**config.mk**
```make
export PLATFORM = asap7
export DESIGN_NAME = mem_arbiter
export DESIGN_NICKNAME = d
export VERILOG_FILES = /design/src/rtl/mem_arb_pkg.sv /design/src/rtl/mem_arb_beat_cnt.sv /design/src/rtl/mem_arbiter.sv
export SDC_FILE = /design/constraint.sdc
export NUM_CORES = 1
export LEC_CHECK = 0
export BUFFER_PORTS_ARGS = -buffer_cell BUFx2_ASAP7_75t_R
export CAP_MARGIN = 15
export CORE_MARGIN = 2
export CORE_UTILIZATION = 36
export CORNER = BC
export DETAILED_ROUTE_END_ITERATION = 12
export HOLD_SLACK_MARGIN = 8.0
export PLACE_DENSITY = 0.82
export SETUP_SLACK_MARGIN = 15.0
export SLEW_MARGIN = 20
export SYNTH_ARGS = -nofsm -noshare
export SYNTH_HDL_FRONTEND = slang
export SYNTH_SLANG_ARGS = --single-unit
export TNS_END_PERCENT = 20
```
**constraint.sdc**
```tcl
# times in ps, capacitances in fF
create_clock -name clk -period 190 [get_ports clk]
set_clock_uncertainty 5 [all_clocks]
set_input_delay 0 -clock clk [delete_from_list [all_inputs] [get_ports clk]]
set_output_delay 0 -clock clk [all_outputs]
set_load 2 [all_outputs]
```
**src/rtl/mem_arb_pkg.sv**
```systemverilog
// Shared types for the unified-memory arbiter: FSM state encoding, owner IDs and default
// block size.
package mem_arb_pkg;

   localparam int unsigned BeatsDefault = 8;

   typedef enum logic [1:0] {
      StIdle  = 2'd0,
      StDWr   = 2'd1,
      StDFill = 2'd2,
      StIFill = 2'd3
   } arb_state_e;

   typedef enum logic {
      OwnerD = 1'b0,
      OwnerI = 1'b1
   } owner_e;

endpackage

```
**src/rtl/mem_arb_beat_cnt.sv**
```systemverilog
// Counts returned memory beats during a block fill and flags the final beat; wraps to zero
// only on that final beat.
module mem_arb_beat_cnt
   import mem_arb_pkg::*;
#(
   parameter int unsigned BEATS = BeatsDefault
) (
   input  logic clk_i,
   input  logic rst_ni,
   input  logic beat_i,
   output logic last_o
);

   localparam int unsigned CntW = (BEATS > 1) ? $clog2(BEATS) : 1;

   logic [CntW-1:0] cnt_q, cnt_d;

   assign last_o = beat_i && (cnt_q == CntW'(BEATS - 1));

   always_comb begin
      cnt_d = cnt_q;
      if (last_o) begin
         cnt_d = '0;
      end else if (beat_i) begin
         cnt_d = cnt_q + 1'b1;
      end
   end

   always_ff @(posedge clk_i or negedge rst_ni) begin
      if (!rst_ni) begin
         cnt_q <= '0;
      end else begin
         cnt_q <= cnt_d;
      end
   end

endmodule

```
**src/rtl/mem_arbiter.sv**
```systemverilog
// Arbitrates the single unified memory between the I-cache and D-cache fill FSMs.
// Build option: define MEM_ARB_RR_EN for round-robin between competing fills.
module mem_arbiter
   import mem_arb_pkg::*;
#(
   parameter int unsigned ADDR_W = 16,
   parameter int unsigned DATA_W = 16,
   parameter int unsigned BEATS  = BeatsDefault
) (
   input  logic              clk,
   input  logic              rst,
   input  logic              i_req_rd,
   input  logic [ADDR_W-1:0] i_addr,
   output logic              i_grant,
   output logic              i_data_valid,
   input  logic              d_req_rd,
   input  logic              d_req_wr,
   input  logic [ADDR_W-1:0] d_addr,
   input  logic [DATA_W-1:0] d_wdata,
   output logic              d_grant,
   output logic              d_data_valid,
   output logic              mem_enable,
   output logic              mem_wr,
   output logic [ADDR_W-1:0] mem_addr,
   output logic [DATA_W-1:0] mem_wdata,
   input  logic              mem_valid,
   input  logic [DATA_W-1:0] mem_rdata
);

   arb_state_e state_q, state_d;
   logic       fill_beat;
   logic       last_beat;
   logic       pick_i;

   // Read data goes straight to both caches; only data_valid is steered.
   logic [DATA_W-1:0] unused_rdata;
   assign unused_rdata = mem_rdata;

   assign fill_beat = mem_valid && ((state_q == StDFill) || (state_q == StIFill));

   mem_arb_beat_cnt #(
      .BEATS (BEATS)
   ) u_beat_cnt (
      .clk_i  (clk),
      .rst_ni (rst),
      .beat_i (fill_beat),
      .last_o (last_beat)
   );

`ifdef MEM_ARB_RR_EN
   owner_e rr_q, rr_d;

   // rr_q names the fill owner favoured on the next contended pick.
   assign pick_i = i_req_rd && (!d_req_rd || (rr_q == OwnerI));

   always_comb begin
      rr_d = rr_q;
      if (state_q == StIdle) begin
         if (state_d == StDFill) begin
            rr_d = OwnerI;
         end else if (state_d == StIFill) begin
            rr_d = OwnerD;
         end
      end
   end

   always_ff @(posedge clk or negedge rst) begin
      if (!rst) begin
         rr_q <= OwnerD;
      end else begin
         rr_q <= rr_d;
      end
   end
`else
   assign pick_i = i_req_rd && !d_req_rd;
`endif

   always_comb begin
      state_d = state_q;
      unique case (state_q)
         StIdle: begin
            if (d_req_wr) begin
               state_d = StDWr;
            end else if (pick_i) begin
               state_d = StIFill;
            end else if (d_req_rd) begin
               state_d = StDFill;
            end
         end
         StDWr: begin
            state_d = StIdle;
         end
         StDFill, StIFill: begin
            // Grant is held until the last beat even if the owner drops its request.
            if (last_beat) begin
               state_d = StIdle;
            end
         end
      endcase
   end

   always_ff @(posedge clk or negedge rst) begin
      if (!rst) begin
         state_q <= StIdle;
      end else begin
         state_q <= state_d;
      end
   end

   always_comb begin
      i_grant      = 1'b0;
      i_data_valid = 1'b0;
      d_grant      = 1'b0;
      d_data_valid = 1'b0;
      mem_enable   = 1'b0;
      mem_wr       = 1'b0;
      mem_addr     = '0;
      unique case (state_q)
         StIdle: begin
         end
         StDWr: begin
            d_grant    = 1'b1;
            mem_enable = 1'b1;
            mem_wr     = 1'b1;
            mem_addr   = d_addr;
         end
         StDFill: begin
            d_grant      = 1'b1;
            mem_enable   = d_req_rd;
            mem_addr     = d_addr;
            d_data_valid = mem_valid;
         end
         StIFill: begin
            i_grant      = 1'b1;
            mem_enable   = i_req_rd;
            mem_addr     = i_addr;
            i_data_valid = mem_valid;
         end
      endcase
   end

   // Write data follows the D-cache, but is forced low while reset is held.
   assign mem_wdata = rst ? d_wdata : '0;

endmodule

```
==> metrics.txt, run 1 <==
sw frac 40.6%; Clock power frac 6.0%; Worst-Margin Slew 58.3 ps; # IOs 108; global-route wire length before repair 713 um; end of the worst register-to-register path state_q[1]; width of the die 9.81 um; most frequent cells in the layout BUFx2, AND2x2, AO21x1, AO22x2, AND2x4; H-Tree Depth 1; combinational share of power 80.6%; num rows 20; Simple-Gate Fraction of Synth Area 33.1%; Starting DRT DRC Count 23; largest net degree at the start of global routing 20; Area after DPL 19.5 um2; Worst Hold Class primary input to async pin; post-synth top area cell AND2x2; RSZ-0062 raised after global routing no; syn avg cell area 0.119 um2; Initial Utilization 39.3%; FF-to-FF path depth 5; worst reg2reg path startpoint state_q[0]; Die Y 9.81 um; Netlist cell types 24; synth-to-layout area growth 71.8%; Worst setup SP type flip-flop; vias in the first global route 1408; post-synthesis cell area 12.2 um2; number of remaining DRC errors 0; max-cap violation count 0; GRT overflow 0; full die area 96.3 um2; vias post-DR 1447; wirelength, routed 489 um; sw power 0.296 mW; I/O Buffers 91; Slew Limit Fails 0; DP HPWL 416 um; Crit. End Element output port; PD cells 34900 mW/mm2; CTS Sinks 5; period utilisation layout 89.6%; part of the power in registers 13.4%; Max-slew headroom 81.8%; compound-gate portion of the synthesized area 37.2%; setup violators final 0; TritonCTS Buffers 3; Max Freq 5870 MHz; sequential fraction of the synthesis area 15.6%; Clock Path Buffers 2; worst reg2reg setup slack 40 ps; Req. time, crit path 185 ps; n_diodes 0; dominant synthesized flop cell DFFASRHQNx1; NumNets Final 280; Filler cells 176; Max VDD drop 19.6 mV; final cell count without fillers 249; # placed instances 233; largest family of logic cells by synthesized area compound AO/OA/AOI/OAI gates; Syn. warnings 1; Design Area, Final 20.9 um2; share of post-route cells with drive strength above 1 80.4%; Power Internal 0.434 mW; commonest non-fill, non-tap cell in the layout BUFx2; area of the core 30.9 um2; adder-cell share of the synthesized area 0%; Global Route Usage Sum 5.74%; Worst Setup Path Type flip-flop to output port; Routed WL per cell 1.96 um; synthesized flop and latch total 5; Area contributors post-synth AND2x2, AO22x2, DFFASRHQNx1; ys async rst share 100%; Synth top area share 20.9%; DRT antenna net count 0; Critical Path AT 165 ps; Crit Path Max Fanout 19; Leakage 13.0 nW; minimum clock period 170 ps; CTS tree built; Final TNS setup 0 ps; DRT Pass-1 Iters 3; GPL Wtd Cong 0.513; status finished, final reports clean; Hold Fails Final Rpt 0; clk root buf BUFx2; Worst-path clk slew 9 ps; Clock Latency Late Sink 26 ps; Mapped Cells 102; xor and xnor fraction of the mapped netlist area 3.96%; Via density 5.81
==> power by group through the flow <==
stage	Combinational (mW)	Sequential (mW)	Clock [mW]
after detailed placement	0.561	0.0960	0
final	0.588	0.0980	0.0438
after CTS	0.575	0.0978	0.0438
after floorplan	0.423	0.0936	0
after global routing	0.612	0.0995	0.0457
after global placement	0.554	0.0951	0
==> worst max-delay path: stages, from the launching register on <==
cell	delay [ps]
DFFASRHQNx1	44
BUFx6f	21
INVx5	13
AND2x4	22
AO22x2	19
BUFx2	15
==> registers in the layout, indices dropped and copies added (netlist names) <==
signal,cells
u_beat_cnt.cnt_q,3
state_q,2
==> kinds of logic after synthesis <==
| family | after synthesis |
|---|---|
| AOI/OAI and AO/OA | 39 |
| xor gates and xnor gates | 3 |
| buffers and inverters | 13 |
| DFF | 5 |
| other | 1 |
| and+or+nand+nor | 41 |
==> stage by stage <==
stage                     power, mW  util, %  setup WS (ps)  hold WS (ps)
after floorplan               0.516        -           53.4         -21.9
after global placement        0.649     63.2           34.3        -0.406
after detailed placement      0.657     63.2           33.1      -0.00339
after CTS                     0.716     66.5           18.0          8.20
after global routing          0.757     67.6           15.1          16.9
final                         0.730     67.6           19.7          15.1
==> cell type report <==
class,count,area [um2],area share (%)
Inverter,6,0.350,1.67
Timing Repair Buffer,105,7.80,37.3
Clock buffer,4,0.292,1.40
Sequential cell,5,1.90,9.07
Tie cell,5,0.219,1.05
Tap cell,40,1.17,5.58
Multi-Input combinational cell,84,9.17,43.9
==> layer usage <==
| layer | track usage, % | vias to the layer above | wire length, um |
|---|---|---|---|
| M1 | - | 566 | - |
| M2 | 8.26 | 673 | 130 |
| M3 | 11.9 | 132 | 236 |
| M4 | 3.53 | 76 | 51 |
| M5 | 4.52 | 0 | 71 |
| M6 | 0 | 0 | 0 |
| M7 | 0 | - | 0 |
==> worst max path at each step <==
stage,from,endpoint,slack [ps],cells after the start
detailed placement,state_q[0],mem_addr[0],33,5
CTS,state_q[0],mem_addr[0],18,5
global route,state_q[0],mem_addr[0],15,5
floorplan,state_q[0],mem_addr[10],53,4
finish,state_q[0],mem_addr[1],20,5
global placement,state_q[0],mem_addr[0],34,5
==> cell usage after synthesis (2+ instances only) <==
cell type    number
AND2x2           29
AO21x1           17
AO22x2           14
AND2x4            6
DFFASRHQNx1       5
BUFx6f            4
INVx1             4
AO22x1            3
XOR2x2            3
AND3x1            2
OR4x1             2
==> timing repair <==
item,in CTS,in global routing
hold buffers,7,1
setup buffers,0,3
endpoints found under the hold margin,8,1
resized for setup,5,0
endpoints found under the setup margin,16,16
cloned,1,0
(Power assumes the default switching activity.)
==> run 2: changes to the inputs <==
Settings changed: CORE_MARGIN 2 to unset, REMOVE_ABC_BUFFERS set to 1, TNS_END_PERCENT 20 to unset.
==> metrics.txt, run 2 (synthesized netlist as in run 1, its figures left out) <==
status finished, final reports clean; Worst Hold Class primary input to flip-flop; combinational share of power 80.0%; CTS tree built; Slew Limit Fails 0; max-cap violation count 0; Routed WL per cell 1.56 um; # IOs 108; Pwr Total 0.709 mW; share of post-route cells with drive strength above 1 80.1%; Final TNS setup 0 ps; Crit. End Element output port; setup violators final 0; Leakage 12.7 nW; DP HPWL 315 um; Crit Path Max Fanout 12; PD cells 34400 mW/mm2; Critical Path AT 167 ps; sw frac 40.7%; wirelength, routed 388 um; Worst-Margin Slew 51.3 ps; Worst setup SP type flip-flop; Worst-path clk slew 9 ps; period utilisation layout 90.3%; num rows 21; width of the die 7.81 um; DRT antenna net count 0; Biggest register u_beat_cnt.cnt_q; GPL Wtd Cong 0.504; max reg flops 3; synth-to-layout area growth 69.7%; largest net degree at the start of global routing 20; final cell count without fillers 248; # placed instances 235; hold depth 3; n_diodes 0; number of remaining DRC errors 0; DRT Pass-1 Iters 2; I/O Buffers 91; Max Freq 5830 MHz; Via density 5.54; CTS Sinks 5; Starting DRT DRC Count 14; vias post-DR 1373; Clock Path Buffers 2; full die area 61.0 um2; Filler cells 217; Max-slew headroom 84.0%; GRT overflow 0; global-route wire length before repair 598 um; commonest non-fill, non-tap cell in the layout BUFx2; Power Internal 0.421 mW; Hold Fails Final Rpt 0; sw power 0.288 mW; Global Route Usage Sum 7.71%; clk root buf BUFx2; Die Y 7.81 um; Worst Setup Path Type flip-flop to output port; Initial Utilization 37.1%; FF-to-FF path depth 2; part of the power in registers 13.7%; most frequent cells in the layout BUFx2, AND2x2, AO21x1, AO22x2, AND2x4; H-Tree Depth 1; NumNets Final 277; Req. time, crit path 185 ps; biggest regs u_beat_cnt.cnt_q (3), state_q (2); TritonCTS Buffers 3; Clock Latency Late Sink 26 ps; RSZ-0062 raised after global routing yes; minimum clock period 171 ps; Clock power frac 6.3%; area of the core 32.8 um2; Max VDD drop 19.4 mV; vias in the first global route 1362
run 2: cell count changes in the layout (fill, tap and decap cells not counted):
cell    before  now
BUFx3        5    4
INVx5        1    0
BUFx6f       1    0
BUFx2      103  102
INVx4        0    1
run 2: metrics by stage:
step | worst slack, ps | cell area, um2 | hold slack [ps] | utilization, %
floorplan | 9.90 | 11.5 | -21.9 | -
global placement | 39.0 | 19.6 | 0.0167 | 59.8
detailed placement | 38.6 | 19.6 | 0.179 | 59.8
CTS | 16.2 | 20.5 | 8.42 | 62.5
global route | 13.5 | 20.6 | 8.03 | 63.0
finish | 18.5 | 20.6 | 8.51 | 63.0
run 2: area by class of cell:
cell class	instances	area (um2)	share of cell area [%]
Tie cell	5	0.219	1.06
Clock buffer	4	0.292	1.41
Multi-Input combinational cell	84	9.17	44.5
Sequential cell	5	1.90	9.19
Inverter	6	0.335	1.63
Timing Repair Buffer	102	7.49	36.3
Tap cell	42	1.22	5.94
run 2: repair_timing:
item,in CTS,in global routing
gates resized for setup,0,1
endpoints found under the setup margin,16,16
hold buffers,7,0
hold endpoints to repair,8,0
setup buffers,1,0
gates cloned,0,1
run 2: path summary, 6_finish.rpt:
kind	start	to	slack (ps)
hold / removal	i_req_rd	state_q[1]	9
setup reg to reg	state_q[1]	u_beat_cnt.cnt_q[2]	48
min in group asynchronous	rst	u_beat_cnt.cnt_q[2]	15
hold reg to reg	u_beat_cnt.cnt_q[2]	state_q[1]	48
setup / recovery	state_q[0]	mem_addr[6]	19
max in group asynchronous	rst	u_beat_cnt.cnt_q[0]	149
run 2: power groups by stage:
stage / registers, mW / logic, mW / clock network (mW)
6_report: 0.0973 / 0.567 / 0.0444
4_1_cts: 0.0953 / 0.567 / 0.0443
3_5_place_dp: 0.0982 / 0.554 / 0
5_1_grt: 0.0985 / 0.588 / 0.0469
3_3_place_gp: 0.0981 / 0.550 / 0
2_1_floorplan: 0.122 / 0.353 / 0
run 2: worst max-delay path, cell delays in order (launching register included):
cell and delay (ps):
DFFASRHQNx1 45, BUFx3 26, AND2x2 19, AO21x1 15
AO22x2 18, BUFx2 16
run 2: routing by layer:
metal | vias to the layer above | routed length, um | global-route usage (%)
M7 | - | 0 | 0
M6 | 0 | 0 | 0
M5 | 0 | 41 | 5.40
M4 | 51 | 62 | 4.93
M3 | 114 | 163 | 14.2
M2 | 648 | 121 | 14.0
M1 | 560 | - | -
==> run 3: changes to the inputs <==
Settings changed: REMOVE_ABC_BUFFERS 1 to unset.
==> metrics.txt, run 3 (synthesized netlist as in run 1, its figures left out) <==
hold depth 4; CTS Sinks 5; sw frac 38.9%; FF-to-FF path depth 4; NumNets Final 279; Worst-path clk slew 9 ps; worst reg2reg path startpoint state_q[0]; area of the core 32.8 um2; Max-slew headroom 83.8%; num rows 21; n_diodes 0; Worst Setup Path Type flip-flop to output port; DP HPWL 295 um; # placed instances 235; routing usage on M3 12.7%; largest net degree at the start of global routing 20; CTS tree built; Max Freq 5840 MHz; max-cap violation count 0; Final TNS setup 0 ps; minimum clock period 171 ps; PD cells 35300 mW/mm2; global-route wire length before repair 554 um; Clock Latency Late Sink 27 ps; H-Tree Depth 1; Design Area, Final 21.0 um2; Global Route Usage Sum 7.04%; M3 wire len 142 um; Clock power frac 10.1%; Setup crit start state_q[0]; Leakage 13.0 nW; TritonCTS Buffers 3; I/O Buffers 91; max reg flops 3; Area after DPL 19.6 um2; M4 routed WL 53 um; vias in the first global route 1380; Worst setup SP type flip-flop; status finished, final reports clean; worst reg2reg setup slack 47 ps; GRT overflow 0; Worst Hold Class primary input to flip-flop; setup violators final 0; part of the power in registers 13.1%; combinational share of power 76.8%; share of post-route cells with drive strength above 1 80.3%; final cell count without fillers 250; biggest regs u_beat_cnt.cnt_q (3), state_q (2); Worst-Margin Slew 51.9 ps; routed length on M2 121 um; Routed WL per cell 1.45 um; most frequent cells in the layout BUFx2, AND2x2, AO21x1, AO22x2, AND2x4; full die area 61.0 um2; Crit. End Element output port; Max VDD drop 19.2 mV; Filler cells 198; Via density 5.43; DRT Pass-1 Iters 2; vias post-DR 1357; width of the die 7.81 um; Power Internal 0.452 mW; M4 Use GR 3.54%; Crit Path Max Fanout 12; RSZ-0062 raised after global routing yes; Hold Fails Final Rpt 0; synth-to-layout area growth 72.5%; Biggest register u_beat_cnt.cnt_q; period utilisation layout 90.2%; clk root buf BUFx2; Starting DRT DRC Count 20; Clock Path Buffers 2; Initial Utilization 37.1%; wirelength, routed 363 um; commonest non-fill, non-tap cell in the layout BUFx2; M2 Usage GRT 13.7%; Die Y 7.81 um; GPL Wtd Cong 0.513; Critical Path AT 166 ps; Slew Limit Fails 0; end of the worst register-to-register path state_q[1]; DRT antenna net count 0; Setup crit end mem_addr[10]; # IOs 108; number of remaining DRC errors 0; sw power 0.288 mW; gr busiest metal M2; Req. time, crit path 185 ps
## run 3: worst min path at each step
stage	from	end	slack (ps)
2_1_floorplan	rst	state_q[0]	-22
3_3_place_gp	rst	state_q[1]	-0.4
5_1_grt	i_req_rd	state_q[0]	12
4_1_cts	i_req_rd	state_q[0]	11
6_report	i_req_rd	state_q[0]	11
3_5_place_dp	rst	state_q[0]	-0.1
## run 3: layout make-up
type | instances | area, um2 | area share, %
multi-input cells | 84 | 9.17 | 43.7
clock buffers | 4 | 0.452 | 2.15
well taps | 42 | 1.22 | 5.84
inverters | 6 | 0.350 | 1.67
tie cells | 5 | 0.219 | 1.04
repair buffers | 104 | 7.67 | 36.6
flip-flops and latches | 5 | 1.90 | 9.03
## run 3: what timing repair did
item,CTS,global route
setup endpoints to repair,16,16
pin swaps,0,0
setup buffers,1,0
hold endpoints to repair,8,0
hold buffers,9,0
gates resized for setup,0,3
gates cloned,0,1
## run 3: worst max-delay path: stages (launching register included)
cell and delay, ps:
DFFASRHQNx1 47, BUFx4f 24, AND2x2 18, AO21x1 15, AO22x2 18, BUFx2 16
## run 3: power by group through the flow
stage	sequential [mW]	clock, mW	combinational, mW
global route	0.0989	0.0776	0.592
CTS	0.0948	0.0754	0.565
global placement	0.0976	0	0.549
detailed placement	0.0981	0	0.551
floorplan	0.0936	0	0.423
finish	0.0971	0.0750	0.568
## run 3: metal layers
layer  share of wire [%]  vias up
M7                     0        -
M5                    12        0
M6                     0        0
M2                    33      633
M4                    15       54
M3                    39      106
M1                     -      564
## run 3: through the flow
step	hold slack [ps]	setup WS [ps]	utilization, %	power [mW]
2_1_floorplan	-21.9	53.4	-	0.516
3_3_place_gp	-0.386	38.4	59.8	0.647
3_5_place_dp	-0.121	37.8	59.8	0.649
4_1_cts	10.7	16.0	63.5	0.735
5_1_grt	11.6	13.1	64.0	0.768
6_report	11.4	18.7	64.0	0.740
